### src/rtl/mem_access_unit_if.sv
// Bundle between EX, the MEM stage, the data-memory port and writeback.
// The unit itself attaches through the slave modport.
interface mem_access_unit_if #(
    parameter int XLEN      = 64,
    parameter int REGADDR_W = 5
);
    logic                 valid_i;
    logic                 ready_o;
    logic                 mem_read_i;
    logic                 mem_write_i;
    logic [2:0]           funct3_i;
    logic [XLEN-1:0]      alu_result_i;
    logic [XLEN-1:0]      store_data_i;
    logic [REGADDR_W-1:0] rd_i;
    logic                 dmem_req_o;
    logic                 dmem_we_o;
    logic [XLEN-1:0]      dmem_addr_o;
    logic [7:0]           dmem_be_o;
    logic [XLEN-1:0]      dmem_wdata_o;
    logic                 dmem_gnt_i;
    logic                 dmem_rvalid_i;
    logic [XLEN-1:0]      dmem_rdata_i;
    logic                 wb_valid_o;
    logic                 wb_we_o;
    logic [REGADDR_W-1:0] wb_rd_o;
    logic [XLEN-1:0]      wb_data_o;
    logic                 err_o;

    modport slave (
        input  valid_i, mem_read_i, mem_write_i, funct3_i, alu_result_i,
               store_data_i, rd_i, dmem_gnt_i, dmem_rvalid_i, dmem_rdata_i,
        output ready_o, dmem_req_o, dmem_we_o, dmem_addr_o, dmem_be_o,
               dmem_wdata_o, wb_valid_o, wb_we_o, wb_rd_o, wb_data_o, err_o
    );

    modport master (
        output valid_i, mem_read_i, mem_write_i, funct3_i, alu_result_i,
               store_data_i, rd_i, dmem_gnt_i, dmem_rvalid_i, dmem_rdata_i,
        input  ready_o, dmem_req_o, dmem_we_o, dmem_addr_o, dmem_be_o,
               dmem_wdata_o, wb_valid_o, wb_we_o, wb_rd_o, wb_data_o, err_o
    );
endinterface

### src/rtl/mem_access_unit.sv
// RV64I MEM stage: aligned loads/stores over a req/gnt/rvalid port, with
// sign/zero-extended writeback and ALU passthrough for non-memory ops.
module mem_access_unit #(
    parameter int XLEN      = 64,
    parameter int REGADDR_W = 5
) (
    input  logic               clk_i,
    input  logic               rst_ni,
    mem_access_unit_if.slave   bus
);

    typedef enum logic [1:0] {
        ST_IDLE = 2'd0,
        ST_REQ  = 2'd1,
        ST_WAIT = 2'd2,
        ST_RESP = 2'd3
    } state_e;

    state_e               state_r, state_s;

    logic                 is_load_r;
    logic [2:0]           funct3_r;
    logic [2:0]           offset_r;
    logic [REGADDR_W-1:0] rd_r;

    logic                 ready_r,      ready_s;
    logic                 dmem_req_r,   dmem_req_s;
    logic                 dmem_we_r,    dmem_we_s;
    logic [XLEN-1:0]      dmem_addr_r,  dmem_addr_s;
    logic [7:0]           dmem_be_r,    dmem_be_s;
    logic [XLEN-1:0]      dmem_wdata_r, dmem_wdata_s;
    logic                 wb_valid_r,   wb_valid_s;
    logic                 wb_we_r,      wb_we_s;
    logic [REGADDR_W-1:0] wb_rd_r,      wb_rd_s;
    logic [XLEN-1:0]      wb_data_r,    wb_data_s;
    logic                 err_r,        err_s;

    logic                 accept_s;
    logic                 mem_op_s;
    logic                 illegal_s;
    logic                 misaligned_s;
    logic [2:0]           in_offset_s;

    function automatic logic [7:0] byte_enables(input logic [1:0] size, input logic [2:0] off);
        logic [7:0] mask;
        case (size)
            2'b00:   mask = 8'h01;
            2'b01:   mask = 8'h03;
            2'b10:   mask = 8'h0F;
            default: mask = 8'hFF;
        endcase
        return mask << off;
    endfunction

    function automatic logic is_misaligned(input logic [1:0] size, input logic [2:0] off);
        logic mis;
        case (size)
            2'b00:   mis = 1'b0;
            2'b01:   mis = off[0];
            2'b10:   mis = (off[1:0] != 2'b00);
            default: mis = (off != 3'b000);
        endcase
        return mis;
    endfunction

    // Lane-select the read data, then truncate and sign/zero-extend by funct3.
    function automatic logic [XLEN-1:0] load_extend(input logic [XLEN-1:0] rdata,
                                                    input logic [2:0]      f3,
                                                    input logic [2:0]      off);
        logic [XLEN-1:0] sh;
        logic            sx;
        logic [XLEN-1:0] res;
        sh = rdata >> {off, 3'b000};
        sx = ~f3[2];
        case (f3[1:0])
            2'b00:   res = {{(XLEN-8){sx & sh[7]}},   sh[7:0]};
            2'b01:   res = {{(XLEN-16){sx & sh[15]}}, sh[15:0]};
            2'b10:   res = {{(XLEN-32){sx & sh[31]}}, sh[31:0]};
            default: res = sh;
        endcase
        return res;
    endfunction

    // Decode of the operation presented by EX, used only on the accept edge.
    always_comb begin
        accept_s     = ready_r & bus.valid_i;
        mem_op_s     = bus.mem_read_i | bus.mem_write_i;
        in_offset_s  = bus.alu_result_i[2:0];
        misaligned_s = is_misaligned(bus.funct3_i[1:0], in_offset_s);
        if (bus.mem_read_i) begin
            illegal_s = (bus.funct3_i == 3'b111);
        end else begin
            illegal_s = bus.funct3_i[2];
        end
    end

    // Next-state and next-output decode; outputs are registered from these.
    always_comb begin
        state_s      = state_r;
        dmem_req_s   = dmem_req_r;
        dmem_we_s    = dmem_we_r;
        dmem_addr_s  = dmem_addr_r;
        dmem_be_s    = dmem_be_r;
        dmem_wdata_s = dmem_wdata_r;
        wb_valid_s   = 1'b0;
        wb_we_s      = 1'b0;
        wb_rd_s      = {REGADDR_W{1'b0}};
        wb_data_s    = {XLEN{1'b0}};
        err_s        = 1'b0;

        case (state_r)
            ST_IDLE: begin
                if (accept_s && !mem_op_s) begin
                    state_s    = ST_RESP;
                    wb_valid_s = 1'b1;
                    wb_we_s    = 1'b1;
                    wb_rd_s    = bus.rd_i;
                    wb_data_s  = bus.alu_result_i;
                end else if (accept_s && (illegal_s || misaligned_s)) begin
                    state_s    = ST_RESP;
                    wb_valid_s = 1'b1;
                    wb_rd_s    = bus.rd_i;
                    err_s      = 1'b1;
                end else if (accept_s) begin
                    // A read+write op is treated as a load, so only a pure write stores.
                    state_s      = ST_REQ;
                    dmem_req_s   = 1'b1;
                    dmem_we_s    = ~bus.mem_read_i;
                    dmem_addr_s  = {bus.alu_result_i[XLEN-1:3], 3'b000};
                    dmem_be_s    = byte_enables(bus.funct3_i[1:0], in_offset_s);
                    dmem_wdata_s = bus.store_data_i << {in_offset_s, 3'b000};
                end else begin
                    state_s = ST_IDLE;
                end
            end
            ST_REQ: begin
                if (bus.dmem_gnt_i) begin
                    dmem_req_s   = 1'b0;
                    dmem_we_s    = 1'b0;
                    dmem_addr_s  = {XLEN{1'b0}};
                    dmem_be_s    = 8'h00;
                    dmem_wdata_s = {XLEN{1'b0}};
                    if (is_load_r) begin
                        state_s = ST_WAIT;
                    end else begin
                        state_s    = ST_RESP;
                        wb_valid_s = 1'b1;
                        wb_rd_s    = rd_r;
                    end
                end else begin
                    state_s = ST_REQ;
                end
            end
            ST_WAIT: begin
                if (bus.dmem_rvalid_i) begin
                    state_s    = ST_RESP;
                    wb_valid_s = 1'b1;
                    wb_we_s    = 1'b1;
                    wb_rd_s    = rd_r;
                    wb_data_s  = load_extend(bus.dmem_rdata_i, funct3_r, offset_r);
                end else begin
                    state_s = ST_WAIT;
                end
            end
            ST_RESP: begin
                state_s = ST_IDLE;
            end
            default: begin
                state_s = ST_IDLE;
            end
        endcase

        ready_s = (state_s == ST_IDLE);
    end

    // FSM state register.
    always_ff @(posedge clk_i or negedge rst_ni) begin
        if (!rst_ni) begin
            state_r <= ST_IDLE;
        end else begin
            state_r <= state_s;
        end
    end

    // Operation context captured on accept for the grant and response phases.
    always_ff @(posedge clk_i or negedge rst_ni) begin
        if (!rst_ni) begin
            is_load_r <= 1'b0;
            funct3_r  <= 3'b000;
            offset_r  <= 3'b000;
            rd_r      <= {REGADDR_W{1'b0}};
        end else if (accept_s) begin
            is_load_r <= bus.mem_read_i;
            funct3_r  <= bus.funct3_i;
            offset_r  <= in_offset_s;
            rd_r      <= bus.rd_i;
        end else begin
            is_load_r <= is_load_r;
            funct3_r  <= funct3_r;
            offset_r  <= offset_r;
            rd_r      <= rd_r;
        end
    end

    // Output registers; reset clears the memory request asynchronously.
    always_ff @(posedge clk_i or negedge rst_ni) begin
        if (!rst_ni) begin
            ready_r      <= 1'b1;
            dmem_req_r   <= 1'b0;
            dmem_we_r    <= 1'b0;
            dmem_addr_r  <= {XLEN{1'b0}};
            dmem_be_r    <= 8'h00;
            dmem_wdata_r <= {XLEN{1'b0}};
            wb_valid_r   <= 1'b0;
            wb_we_r      <= 1'b0;
            wb_rd_r      <= {REGADDR_W{1'b0}};
            wb_data_r    <= {XLEN{1'b0}};
            err_r        <= 1'b0;
        end else begin
            ready_r      <= ready_s;
            dmem_req_r   <= dmem_req_s;
            dmem_we_r    <= dmem_we_s;
            dmem_addr_r  <= dmem_addr_s;
            dmem_be_r    <= dmem_be_s;
            dmem_wdata_r <= dmem_wdata_s;
            wb_valid_r   <= wb_valid_s;
            wb_we_r      <= wb_we_s;
            wb_rd_r      <= wb_rd_s;
            wb_data_r    <= wb_data_s;
            err_r        <= err_s;
        end
    end

    assign bus.ready_o      = ready_r;
    assign bus.dmem_req_o   = dmem_req_r;
    assign bus.dmem_we_o    = dmem_we_r;
    assign bus.dmem_addr_o  = dmem_addr_r;
    assign bus.dmem_be_o    = dmem_be_r;
    assign bus.dmem_wdata_o = dmem_wdata_r;
    assign bus.wb_valid_o   = wb_valid_r;
    assign bus.wb_we_o      = wb_we_r;
    assign bus.wb_rd_o      = wb_rd_r;
    assign bus.wb_data_o    = wb_data_r;
    assign bus.err_o        = err_r;

endmodule

### src/flat_wrapper.sv
// flat-port wrapper written by rule: the top's interface ports become plain ports
module mem_access_unit_flat 
#(
    parameter int XLEN      = 64,
    parameter int REGADDR_W = 5
)
  (clk_i, rst_ni, bus_valid_i, bus_mem_read_i, bus_mem_write_i, bus_funct3_i, bus_alu_result_i, bus_store_data_i, bus_rd_i, bus_dmem_gnt_i, bus_dmem_rvalid_i, bus_dmem_rdata_i, bus_ready_o, bus_dmem_req_o, bus_dmem_we_o, bus_dmem_addr_o, bus_dmem_be_o, bus_dmem_wdata_o, bus_wb_valid_o, bus_wb_we_o, bus_wb_rd_o, bus_wb_data_o, bus_err_o);
  mem_access_unit_if #(.XLEN(XLEN), .REGADDR_W(REGADDR_W)) bus_i ();
  input  logic clk_i;
  input  logic rst_ni;
  input wire logic [$bits(bus_i.valid_i)-1:0] bus_valid_i;
  input wire logic [$bits(bus_i.mem_read_i)-1:0] bus_mem_read_i;
  input wire logic [$bits(bus_i.mem_write_i)-1:0] bus_mem_write_i;
  input wire logic [$bits(bus_i.funct3_i)-1:0] bus_funct3_i;
  input wire logic [$bits(bus_i.alu_result_i)-1:0] bus_alu_result_i;
  input wire logic [$bits(bus_i.store_data_i)-1:0] bus_store_data_i;
  input wire logic [$bits(bus_i.rd_i)-1:0] bus_rd_i;
  input wire logic [$bits(bus_i.dmem_gnt_i)-1:0] bus_dmem_gnt_i;
  input wire logic [$bits(bus_i.dmem_rvalid_i)-1:0] bus_dmem_rvalid_i;
  input wire logic [$bits(bus_i.dmem_rdata_i)-1:0] bus_dmem_rdata_i;
  output wire logic [$bits(bus_i.ready_o)-1:0] bus_ready_o;
  output wire logic [$bits(bus_i.dmem_req_o)-1:0] bus_dmem_req_o;
  output wire logic [$bits(bus_i.dmem_we_o)-1:0] bus_dmem_we_o;
  output wire logic [$bits(bus_i.dmem_addr_o)-1:0] bus_dmem_addr_o;
  output wire logic [$bits(bus_i.dmem_be_o)-1:0] bus_dmem_be_o;
  output wire logic [$bits(bus_i.dmem_wdata_o)-1:0] bus_dmem_wdata_o;
  output wire logic [$bits(bus_i.wb_valid_o)-1:0] bus_wb_valid_o;
  output wire logic [$bits(bus_i.wb_we_o)-1:0] bus_wb_we_o;
  output wire logic [$bits(bus_i.wb_rd_o)-1:0] bus_wb_rd_o;
  output wire logic [$bits(bus_i.wb_data_o)-1:0] bus_wb_data_o;
  output wire logic [$bits(bus_i.err_o)-1:0] bus_err_o;
  assign bus_i.valid_i = bus_valid_i;
  assign bus_i.mem_read_i = bus_mem_read_i;
  assign bus_i.mem_write_i = bus_mem_write_i;
  assign bus_i.funct3_i = bus_funct3_i;
  assign bus_i.alu_result_i = bus_alu_result_i;
  assign bus_i.store_data_i = bus_store_data_i;
  assign bus_i.rd_i = bus_rd_i;
  assign bus_i.dmem_gnt_i = bus_dmem_gnt_i;
  assign bus_i.dmem_rvalid_i = bus_dmem_rvalid_i;
  assign bus_i.dmem_rdata_i = bus_dmem_rdata_i;
  assign bus_ready_o = bus_i.ready_o;
  assign bus_dmem_req_o = bus_i.dmem_req_o;
  assign bus_dmem_we_o = bus_i.dmem_we_o;
  assign bus_dmem_addr_o = bus_i.dmem_addr_o;
  assign bus_dmem_be_o = bus_i.dmem_be_o;
  assign bus_dmem_wdata_o = bus_i.dmem_wdata_o;
  assign bus_wb_valid_o = bus_i.wb_valid_o;
  assign bus_wb_we_o = bus_i.wb_we_o;
  assign bus_wb_rd_o = bus_i.wb_rd_o;
  assign bus_wb_data_o = bus_i.wb_data_o;
  assign bus_err_o = bus_i.err_o;
  mem_access_unit #(.XLEN(XLEN), .REGADDR_W(REGADDR_W)) u_core (.clk_i(clk_i), .rst_ni(rst_ni), .bus(bus_i));
endmodule
### config.mk
export PLATFORM = asap7
export DESIGN_NAME = mem_access_unit_flat
export DESIGN_NICKNAME = d
export VERILOG_FILES = /design/src/rtl/mem_access_unit_if.sv /design/src/rtl/mem_access_unit.sv /design/src/flat_wrapper.sv
export SDC_FILE = /design/constraint.sdc
export NUM_CORES = 1
export LEC_CHECK = 0
export BUFFER_PORTS_ARGS = -buffer_cell BUFx2_ASAP7_75t_R
export CAP_MARGIN = 20
export CORE_MARGIN = 1.5
export CORE_UTILIZATION = 35
export CORNER = WC
export DETAILED_ROUTE_END_ITERATION = 7
export PLACE_DENSITY_LB_ADDON = 0.25
export SETUP_SLACK_MARGIN = 2.0
export SKIP_CTS_REPAIR_TIMING = 1
export SLEW_MARGIN = 25
export SYNTH_ARGS = -nofsm -noshare
export SYNTH_HDL_FRONTEND = slang
export SYNTH_SLANG_ARGS = --single-unit
export TNS_END_PERCENT = 30
### constraint.sdc
# times in ps, capacitances in fF
create_clock -name clk_i -period 425 [get_ports clk_i]
set_input_delay 0 -clock clk_i [delete_from_list [all_inputs] [get_ports clk_i]]
set_output_delay 0 -clock clk_i [all_outputs]
set_load 2 [all_outputs]
# --- Word level (Yosys, flattened, before mapping) ---
# Cells that the tools add are included.
# W data, S select, Z words.
word_totals:
  ff_bits: 225
  input_bits: 207
  output_inout_bits: 211
op_classes:
  n_eq_ne: 12
  shift: 3
  muxes: 57
  bitwise: 7
  n_reduce_logical: 12
op_table:
  columns: ["op", "n"]
  rows:
  - ["$mux W64", 9]
  - ["$pmux W64 S2", 3]
  - ["$pmux W64 S3", 1]
  - ["$mux W8", 8]
  - ["$shl A64 B6 Y64", 1]
  - ["$shr A64 B6 Y64", 1]
  - ["$mux W5", 5]
  - ["$pmux W8 S3", 1]
  - ["$mux W1", 19]
  - ["$pmux W8 S2", 1]
  - ["$pmux W5 S3", 1]
  - ["$eq A2 B2 Y1 const B", 4]
  - ["$logic_not A2 Y1", 4]
  - ["$pmux W2 S4", 1]
  - ["$shl A8 B3 Y8", 1]
  - ["$eq A2 B1 Y1 const B", 3]
  - ["$mux W2", 3]
  - ["$ne A2 B2 Y1 const B", 3]
  - ["$pmux W1 S2", 3]
  - ["$pmux W1 S3", 2]
  - ["$reduce_and A5 Y1", 1]
  - ["$and A1 B1 Y1", 4]
  - ["$reduce_bool A2 Y1", 2]
  - ["$eq A3 B3 Y1 const B", 1]
  - ["7 further kinds", 9]

# --- Depth between registers and ports, before layout ---
# Gate-level depths: netlist of run 1.
depth:
  word_depth: 12
  depth_mapped: 10
  depth_no_buf: 6

# --- Worst setup path before layout of run 1 ---
# OpenSTA, ideal clock, no wires.
synth_path:
  path_type: "register to register"
  start: "register u_core.ready_r (netlist: u_core.bus.ready_o)"
  end: "register u_core.wb_data_r[6] (netlist: u_core.bus.wb_data_o[6])"
  setup_time_ps: 33.3
  t_arrival_ps: 440.0
  t_required_ps: 391.7
  path_slack_ps: -48.2
  stages_incl_launch_ff: 9
  path_buffers: 4
  path_cell_list: "DFFASRHQNx1 -> INVx1 -> AND4x1 -> BUFx2 -> AND2x2 -> BUFx2 -> BUFx2 -> AO32x1 -> BUFx2"
synth_via:
  elab_chain_cells: 4
synth_rtl:
  columns: ["element", "line", "source"]
  rows:
  - ["from (decl)", "mem_access_unit.sv:26", "logic ready_r, ready_s;"]
  - ["from (signal assigned)", "mem_access_unit.sv:220", "ready_r <= ready_s;"]
  - ["$and A1 B1 Y1", "mem_access_unit.sv:86", "accept_s = ready_r & bus.valid_i;"]
  - ["$logic_and A1 B1 Y1", "mem_access_unit.sv:113", "if (accept_s && !mem_op_s) begin"]
  - ["$mux W64", "mem_access_unit.sv:113", null]
  - ["$pmux W64 S2", "mem_access_unit.sv:111", "case (state_r)"]
  - ["net u_core.wb_data_s[6]", "mem_access_unit.sv:35", "logic [XLEN-1:0] wb_data_r, wb_data_s;"]
  - ["to (signal assigned)", "mem_access_unit.sv:217", "wb_data_r <= {XLEN{1'b0}};"]
  - ["to (signal assigned)", "mem_access_unit.sv:229", "wb_data_r <= wb_data_s;"]
  - ["to (decl)", "mem_access_unit.sv:35", null]
# The timed path passes the listed nets, and every way through them passes these cells.
# A chain may end at the register's enable or synchronous reset.

# --- Final worst setup path of run 1 ---
layout_path:
  start: "register u_core.offset_r[1]"
  end: "register u_core.wb_data_r[46] (netlist: u_core.bus.wb_data_o[46])"
layout_via:
  elab_chain_cells: 5
  elab_cells_between_ends: 7
  classes_between: "shift (1); mux (3); bitwise (3)"
layout_rtl:
  columns: ["element", "line", "source"]
  rows:
  - ["from (decl)", "mem_access_unit.sv:23", "logic [2:0] offset_r;"]
  - ["from (signal assigned)", "mem_access_unit.sv:195", "offset_r <= in_offset_s;"]
  - ["from (signal assigned)", "mem_access_unit.sv:200", "offset_r <= offset_r;"]
  - ["$shr A64 B6 Y64 (*)", "mem_access_unit.sv:73", "sh = rdata >> {off, 3'b000};"]
  - ["$and A1 B1 Y1 (on tied branches)", "mem_access_unit.sv:78, mem_access_unit.sv:76, mem_access_unit.sv:77", null]
  - ["$pmux W64 S3 (*)", "mem_access_unit.sv:75", "case (f3[1:0])"]
  - ["$mux W64 (*)", "mem_access_unit.sv:155", "if (bus.dmem_rvalid_i) begin"]
  - ["$pmux W64 S2 (*)", "mem_access_unit.sv:111", null]
  - ["net u_core.wb_data_s[46]", "mem_access_unit.sv:35", null]
# Mark *: on every way through the listed nets, which the timed path passes. The rest lies on a longest branch.

==> impl_metrics.toml, run 1 <==
[finish]
fin_area_um2 = 289
syn_to_final_growth_pct = 45.2
drive_gt1_share_pct = 54.8
fin_util_pct = 51.7
antenna_cells = 0
nets = 2818

[timing]
setup_slack_ps = -44.8
worstMarginPinSlew_ps = 211
slew_headroom_pct = 34.1
timing.setup.tns_ps = -3445
hold_viol_final = 3
period_minus_slack_ps = 470
fin_skew_ps = 13.4
period_share_pct = 111
rsz0062_at_grt = "true"
holdWs_ps = -3.04
slew_viol_final = 0
setup_violations = 192
max_freq_mhz = 2130

[clock_network]
clock_sinks = 222
path_clk_slew_ps = 28
cts_tree = "done"
cts_max_path_buffers = 3
insertion_delay_ps = 123
cts_root_buffer = "BUFx8"
htreeDepth = 1
numCtsBuffers = 15

[floorplan]
ios = 418
rows = 87
fp.dieH_um = 26.8
dieArea_um2 = 721
core_area_um2 = 559
start_util_pct = 35.6
die_w_um = 26.8

[route]
ant_nets = 0
drc = 0
wl_m3_mm = 3.84
drt-wirelength-per-cell_um = 2.76
drt_wl_total_mm = 7.72
routed_via_density = 7.26
wl_m2_mm = 2.46
dr_wl_m4_mm = 1.00
dr.pass1.iters = 4
vias = 20300
drt_iter0_markers = 431

[critical_path]
path_cells = "AND2x2 > OA211x2 > AOI21x1 > OA211x2 > AO211x2 > BUFx3 > OA21x2"
crit_path_start_kind = "register"
crit_top_cell = "OA211x2"
criticalPathCategory = "reg -> reg"
worstPathMaxFanout = 8
required_ps = 514
slowest_stage = "DFFASRHQNx1"
max_stage_delay_ps = 128
endpoint_kind = "register"
arrival_ps = 558

[synthesis]
ys_top_cells_by_count = "259 x INVx1, 222 x DFFASRHQNx1, 193 x AO21x1"
synth_area_um2 = 199
synth_top_area_share_pct = 42.3
synth.most_common_cell = "INVx1"
ys_ff_latch = 222
yosysSeqAreaShare_pct = 42.3
syn_inst = 1490
synth_cell_types = 35
ys_warn_count = 1
synth_area_leaders = "DFFASRHQNx1 42%, AO21x1 8.5%, AO22x2 5.9%"
async_flop_share_pct = 100
yosys.area.top_type = "DFFASRHQNx1"
synth_flop_cell = "DFFASRHQNx1"
avgSynthCellArea_um2 = 0.134

[power_and_ir_drop]
p_per_area_nw_per_um2 = 9430
ir_drop_mv = 3.79
p_leak_nw = 3280
power_mw = 2.73

[flow_run]
drv_cap = 0

[run_status]
failed_checks = "negative hold slack, negative setup slack"
status = "finished, violations left"

[placement]
place_hpwl_mm = 5.50
placed_cell_area_um2 = 246
dpl_worst_slack_ps = -42.1
port_buffers = 414
routabilityCongestion = 0.615

[global_routing]
grtUsageTotal_pct = 11.0
grt-ovfl-total = 0
grt_pass1_wl_mm = 9.88
grt_pass1_vias = 15800
grt_max_degree = 55

[hold_path]
hold_class = "in -> async"
cells by family after synthesis:
kind of cell	Yosys count	synth area share, %
AO/OA/AOI/OAI	577	33.2
other	2	0.0439
AND/OR/NAND/NOR	292	13.1
buffers and inverters	396	11.3
flip-flops	222	42.3
adder cells (fa/ha/maj)	1	0.0659
final timing paths:
path	cells past startpoint	slack [ps]	to	from
setup / recovery	7	-45	u_core.bus.wb_data_o[46]	u_core.offset_r[1]
hold / removal	5	-3	u_core.bus.wb_data_o[49]	rst_ni
setup reg to reg	7	-45	u_core.bus.wb_data_o[46]	u_core.offset_r[1]
hold reg to reg	1	82	u_core.bus.dmem_wdata_o[46]	u_core.bus.dmem_wdata_o[46]
max in group asynchronous	5	348	u_core.bus.ready_o	rst_ni
min in group clk_i	6	0.9	u_core.bus.dmem_wdata_o[10]	bus_store_data_i[10]
area by class of cell:
cell class	count	area (um2)
Fill cell	2815	270
Multi-Input combinational cell	872	92.8
Sequential cell	222	84.2
Timing Repair Buffer	1015	80.2
Inverter	260	11.5
Tie cell	225	9.84
Tap cell	174	5.07
Clock buffer	20	4.97
Clock inverter	5	0.467
layer usage:
layer | GRT usage, % | vias up | part of all wire (%)
M2 | 23.7 | 11100 | 32
M6 | 0.0678 | 0 | 0
M4 | 4.09 | 304 | 13
M7 | 0 | - | 0
M5 | 3.78 | 0 | 5.3
M3 | 22.1 | 1780 | 50
M1 | - | 7143 | -
power breakdown:
group	leakage (nW)	internal [mW]	switching, mW	total, mW
Combinational	2720	0.810	0.806	1.62
Sequential	446	0.660	0.0712	0.732
Clock	113	0.194	0.181	0.375
Total	3280	1.66	1.06	2.73
cells in the final DEF, fill, tap and decap left out, types with 2 or more instances in the layout:
cell         instances
BUFx2              934
INVx1              252
DFFASRHQNx1        222
TIEHIx1            222
AO21x1             193
AND2x2             131
AO22x2              86
AO32x1              58
OA21x2              52
NAND2x1             46
OA211x2             46
AO22x1              36
BUFx3               36
OR2x2               33
OAI21x1             31
AOI21x1             28
AND3x1              27
OR3x1               23
AO222x2             21
BUFx6f              21
BUFx12f             19
NOR2x1              13
BUFx16f             12
OR4x1               11
AO221x1              8
INVx2                7
OAI22x1              7
BUFx8                6
OA222x2              5
OR2x6                4
AOI22x1              4
INVx3                3
TIELOx1              3
BUFx4f               3
INVx4                2
BUFx10               2
registers in the layout (all words and copies together), names as in the netlist, 2 cells and up:
register	count
u_core.bus.dmem_wdata_o	64
u_core.bus.wb_data_o	64
u_core.bus.dmem_addr_o	61
u_core.bus.dmem_be_o	8
u_core.bus.wb_rd_o	5
u_core.rd_r	5
u_core.funct3_r	3
u_core.offset_r	3
u_core.state_r	2
worst max-delay path, delay by kind of cell (launching register included):
| family | cells | cell delay [ps] |
|---|---|---|
| AND/OR/NAND/NOR | 1 | 51 |
| flip-flops | 1 | 128 |
| buffers and inverters | 1 | 43 |
| AO/OA/AOI/OAI | 5 | 211 |
stage by stage:
stage,hold slack (ps),instances
after detailed placement,23.6,2309
final,-3.04,2793
after floorplan,-42.8,1713
after CTS,-111,2334
after global routing,0.564,2793
after global placement,23.3,2309
No activity file was read; power rests on OpenSTA's default activity.
==> run 2, diff against run 1 <==
--- a/config.mk
+++ b/config.mk
@@ -14,6 +14,7 @@
 export PLACE_DENSITY_LB_ADDON = 0.25
 export SETUP_SLACK_MARGIN = 2.0
 export SKIP_CTS_REPAIR_TIMING = 1
+export SKIP_LAST_GASP = 1
 export SLEW_MARGIN = 25
 export SYNTH_ARGS = -nofsm -noshare
 export SYNTH_HDL_FRONTEND = slang
==> run 2 against run 1 <==
Effect of this change: the flow still finishes with violations (negative hold slack, negative setup slack); core utilization is 0.30 points lower; flip-flop and latch count stayed put; cell count unchanged; register-to-register slack barely moved; sequential share of layout area increased by 0.17 points; combinational power about the same; routed wire length grew 0.18%; first-iteration DRC count increased by 7.7%; largest cell class unchanged.
==> impl_metrics.toml, run 2 (synthesized netlist as in run 1, its figures left out) <==
[critical_path]
endpoint_kind = "register"
path_cells = "INVx2 > BUFx3 > AO21x1 > OR2x2 > OA211x2 > AO21x1 > AO32x1"
criticalPathCategory = "reg -> reg"
crit_family = "compound AO/OA/AOI/OAI gates"
crit_top_cell = "AO21x1"
required_ps = 530
cp.buffers_inverters = 2
worstPathMaxFanout = 19
max_stage_delay_ps = 122
crit_path_start_kind = "register"
slowest_stage = "DFFASRHQNx1"
arrival_ps = 576

[timing]
worstMarginPinSlew_ps = 207
fin_skew_ps = 13.5
setup_violations = 200
hold_viol_final = 3
holdWs_ps = -3.88
slew_viol_final = 0
rsz0062_at_grt = "true"
setup_slack_ps = -46.3
period_share_pct = 111
period_minus_slack_ps = 471
slew_headroom_pct = 35.2
max_freq_mhz = 2120

[placement]
placed_cell_area_um2 = 246
place_hpwl_mm = 5.50
port_buffers = 414
routabilityCongestion = 0.615
dpl_worst_slack_ps = -42.1
dp.cells = 2309

[floorplan]
fp.dieH_um = 26.8
ios = 418
die_w_um = 26.8
start_util_pct = 35.6
dieArea_um2 = 721
rows = 87
core_area_um2 = 559

[global_routing]
grt_pass1_wl_mm = 9.88
grt-ovfl-total = 0
grtUsageTotal_pct = 11.0
grt_max_degree = 55
grt_pass1_vias = 15800

[hold_path]
hold_class = "in -> async"

[route]
ant_nets = 0
drt_iter0_markers = 464
drt-wirelength-per-cell_um = 2.77
dr_wl_m4_um = 998
drt_wl_total_mm = 7.73
routed_via_density = 7.24
vias = 20200
dr.pass1.iters = 4
wl_m2_mm = 2.46
drc = 0
wl_m3_mm = 3.86

[clock_network]
path_clk_slew_ps = 26
htreeDepth = 1
clock_sinks = 222
cts_root_buffer = "BUFx8"
numCtsBuffers = 15
cts_max_path_buffers = 3
cts_tree = "done"
insertion_delay_ps = 123

[power_and_ir_drop]
p_int_mw = 1.64
p_per_area_nw_per_um2 = 9390
power_mw = 2.70
ir_drop_mv = 3.84
switching_share_pct = 39.1
combPwrFrac_pct = 58.9
p_leak_nw = 3220
clockPowerShare_pct = 13.9
switchingPower_mw = 1.05
p_seq_share_pct = 27.1

[finish]
antenna_cells = 0
syn_to_final_growth_pct = 44.4
fin_area_um2 = 287
nets = 2818
final_cells = 2793
final_cell_mix = "941 x BUFx2, 253 x INVx1, 222 x DFFASRHQNx1, 222 x TIEHIx1, 193 x AO21x1"
nFillCells = 2838
drive_gt1_share_pct = 54.5
layout_commonest_cell = "BUFx2"

[run_status]
status = "finished, violations left"
failed_checks = "negative hold slack, negative setup slack"

[flow_run]
drv_cap = 0
-- run 2: cell count changes in the layout (fill, tap and decap cells not counted), moves of 2 or more --
cell / delta
BUFx2: +7
BUFx12f: -6
AO22x1: +5
AO22x2: -5
BUFx6f: -3
BUFx3: +2
BUFx4f: -2
OR2x2: +2
-- run 2: power groups by stage --
stage	clock network (mW)	registers, mW	logic (mW)
finish	0.376	0.732	1.59
global route	0.394	0.741	1.65
CTS	0.378	0.731	1.45
detailed placement	0	0.739	1.44
global placement	0	0.738	1.43
floorplan	0	0.732	1.04
-- run 2: path summary, 6_finish.rpt --
| check | startpoint | endpoint | slack (ps) | cells past startpoint |
|---|---|---|---|---|
| min | rst_ni | u_core.bus.wb_data_o[49] | -4 | 5 |
| min in group clk_i | bus_store_data_i[21] | u_core.bus.dmem_wdata_o[21] | 0.9 | 6 |
| min reg2reg | u_core.bus.dmem_wdata_o[31] | u_core.bus.dmem_wdata_o[31] | 82 | 1 |
| max in group asynchronous | rst_ni | u_core.bus.ready_o | 348 | 5 |
| max reg2reg | u_core.offset_r[1] | u_core.bus.wb_data_o[6] | -46 | 7 |
| max | u_core.offset_r[1] | u_core.bus.wb_data_o[6] | -46 | 7 |
-- run 2: final cells by class --
cell class,instances,area [um2],share of cell area [%]
clock buffer,20,4.97,1.73
clock inverter,5,0.467,0.162
inverter,260,11.5,4.00
multi-input combinational,872,92.5,32.2
sequential,222,84.2,29.3
tap,174,5.07,1.77
tie,225,9.84,3.42
timing repair buffer,1015,78.8,27.4
-- run 2: metrics by stage --
stage / hold slack, ps / util (%) / setup TNS, ps
4_1_cts: -111 / 44.9 / -4902
3_5_place_dp: 23.6 / 44.0 / -3933
5_1_grt: 0.564 / 51.4 / -6586
3_3_place_gp: 23.3 / 44.0 / -2866
2_1_floorplan: -42.8 / - / -1409
6_report: -3.88 / 51.4 / -4850
-- run 2: layer usage --
metal	part of all wire [%]	up-vias	GRT usage [%]
M1	-	7143	-
M4	13	308	4.09
M5	5.3	2	3.78
M3	50	1737	22.1
M6	0.013	0	0.0678
M7	0	-	0
M2	32	11000	23.7
-- run 2: worst reg2reg max path, stage delays in order, from the launching register on --
cell	delay [ps]
DFFASRHQNx1	122
INVx2	41
BUFx3	63
AO21x1	52
OR2x2	35
OA211x2	52
AO21x1	39
AO32x1	49
==> run 3, diff against run 2 <==
--- a/config.mk
+++ b/config.mk
@@ -5,11 +5,12 @@
 export SDC_FILE = /design/constraint.sdc
 export NUM_CORES = 1
 export LEC_CHECK = 0
-export BUFFER_PORTS_ARGS = -buffer_cell BUFx2_ASAP7_75t_R
+export BUFFER_PORTS_ARGS = -buffer_cell BUFx3_ASAP7_75t_R
 export CAP_MARGIN = 20
 export CORE_MARGIN = 1.5
 export CORE_UTILIZATION = 35
 export CORNER = WC
+export CTS_CLUSTER_DIAMETER = 40
 export DETAILED_ROUTE_END_ITERATION = 7
 export PLACE_DENSITY_LB_ADDON = 0.25
 export SETUP_SLACK_MARGIN = 2.0
==> run 3 against run 2 <==
Effect of this change: the flow still finishes with violations (negative hold slack, negative setup slack); first-iteration DRC count decreased by 3.7%; flip-flop and latch count stayed put; maximum frequency up 2.0%; register-to-register slack gained 9 ps; clock power grew 9.8%; via count is 0.78% lower; design area grew 2.7%; critical path type unchanged.
==> impl_metrics.toml, run 3 (synthesized netlist as in run 1, its figures left out) <==
[run_status]
status = "finished, violations left"
failed_checks = "negative hold slack, negative setup slack"

[route]
drt-wirelength-per-cell_um = 2.67
routed_via_density = 7.12
drc = 0
drt_iter0_markers = 447
drt_wl_total_mm = 7.51
vias = 20100
dr.pass1.iters = 4
ant_nets = 0

[clock_network]
clock_sinks = 222
insertion_delay_ps = 122
htreeDepth = 1
cts_max_path_buffers = 3
numCtsBuffers = 16
cts_tree = "done"
path_clk_slew_ps = 23
cts_root_buffer = "BUFx8"

[finish]
fin_util_pct = 52.8
final_cells = 2817
layout_commonest_cell = "BUFx2"
final_cell_mix = "564 x BUFx2, 439 x BUFx3, 253 x INVx1, 222 x DFFASRHQNx1, 222 x TIEHIx1"
nFillCells = 2842
drive_gt1_share_pct = 54.9
syn_to_final_growth_pct = 48.3
nets = 2840
fin_area_um2 = 295
antenna_cells = 0

[global_routing]
grt_pass1_wl_mm = 9.85
grt_max_degree = 79
grtUsageTotal_pct = 11.0
grt_pass1_vias = 15800
grt-ovfl-total = 0

[critical_path]
timing.rr.start = "u_core.offset_r[1]"
arrival_ps = 570
cp.buffers_inverters = 2
crit_family = "compound AO/OA/AOI/OAI gates"
crit_path_start_kind = "register"
crit_end = "u_core.bus.wb_data_o[39]"
r2r-end = "u_core.bus.wb_data_o[39]"
worstPathMaxFanout = 11
max_stage_delay_ps = 103
r2r_cells = 8
path_cells = "BUFx3 > AND2x4 > AO21x1 > AO22x2 > OA211x2 > AO211x2 > BUFx6f > OA21x2"
r2r_slack_ps = -37
criticalPathCategory = "reg -> reg"
crit_start = "u_core.offset_r[1]"
required_ps = 533
endpoint_kind = "register"
worst-path-stages = 8
slowest_stage = "DFFASRHQNx1"

[timing]
period_minus_slack_ps = 462
setup_slack_ps = -36.9
hold_viol_final = 6
worstMarginPinSlew_ps = 190
period_share_pct = 109
setup_violations = 189
max_freq_mhz = 2160
holdWs_ps = -7.18
slew_headroom_pct = 40.7
timing.setup.tns_ps = -4397
rsz0062_at_grt = "true"
slew_viol_final = 0
fin_skew_ps = 9.54

[placement]
dp.cells = 2305
port_buffers = 414
routabilityCongestion = 0.589
place_hpwl_mm = 5.52
dpl_worst_slack_ps = -29.0
placed_cell_area_um2 = 252

[power_and_ir_drop]
clockPowerShare_pct = 14.9
p_per_area_nw_per_um2 = 9430
p_int_mw = 1.73
switchingPower_mw = 1.05
p_seq_share_pct = 26.2
ir_drop_mv = 4.07
combPwrFrac_pct = 58.9
p_leak_nw = 3490
switching_share_pct = 37.7

[floorplan]
die_w_um = 26.8
core_area_um2 = 559
rows = 87
start_util_pct = 35.6
dieArea_um2 = 721
ios = 418
fp.dieH_um = 26.8

[flow_run]
drv_cap = 0

[hold_path]
hold_class = "in -> reg"
## run 3: cell types whose count changed in the layout (fill, tap and decap cells not counted), sizes merged
cell     change
OR2          -2
CKINVDC      +1
BUF         +25
## run 3: worst min-delay path: cells and delay by family
family	cells	cell delay [ps]
AO/OA/AOI/OAI	1	26
AND/OR/NAND/NOR	1	24
buffers and inverters	3	87
## run 3: layout make-up
type,instances,area [um2],share of cell area (%)
Tie cell,225,9.84,3.33
Multi-Input combinational cell,870,92.7,31.4
Clock inverter,6,0.773,0.262
Tap cell,174,5.07,1.72
Inverter,260,11.5,3.90
Clock buffer,22,5.72,1.94
Sequential cell,222,84.2,28.5
Timing Repair Buffer,1038,85.4,28.9
## run 3: worst min-delay path by stage
stage                    startpoint                         end  slack (ps)  depth (start not counted)
6_report        bus_store_data_i[7]  u_core.bus.dmem_wdata_o[7]          -7                          5
5_1_grt        bus_dmem_rdata_i[54]    u_core.bus.wb_data_o[46]         -12                          4
4_1_cts                      rst_ni  u_core.bus.dmem_addr_o[58]        -107                          1
3_5_place_dp                 rst_ni  u_core.bus.dmem_addr_o[58]          20                          1
3_3_place_gp                 rst_ni  u_core.bus.dmem_addr_o[58]          27                          1
2_1_floorplan                rst_ni          u_core.bus.ready_o         -43                          0
## run 3: power groups by stage
stage / clock [mW] / sequential, mW / combinational [mW]
2_1_floorplan: 0 / 0.732 / 1.04
3_3_place_gp: 0 / 0.737 / 1.51
3_5_place_dp: 0 / 0.738 / 1.52
4_1_cts: 0.416 / 0.730 / 1.52
5_1_grt: 0.431 / 0.738 / 1.71
6_report: 0.413 / 0.730 / 1.64
## run 3: per-layer routing
| layer | share of wire (%) | global-route usage [%] | routed length [um] |
|---|---|---|---|
| M7 | 0 | 0 | 0 |
| M6 | 0 | 0 | 0 |
| M5 | 5.3 | 4.14 | 395 |
| M4 | 13 | 4.05 | 969 |
| M3 | 49 | 21.9 | 3700 |
| M2 | 32 | 23.6 | 2440 |
## run 3: through the flow
step                power (mW)  hold slack [ps]
floorplan                 1.78            -42.8
detailed placement        2.26             19.7
CTS                       2.67             -107
finish                    2.78            -7.18
global route              2.88            -12.5
global placement          2.25             27.0
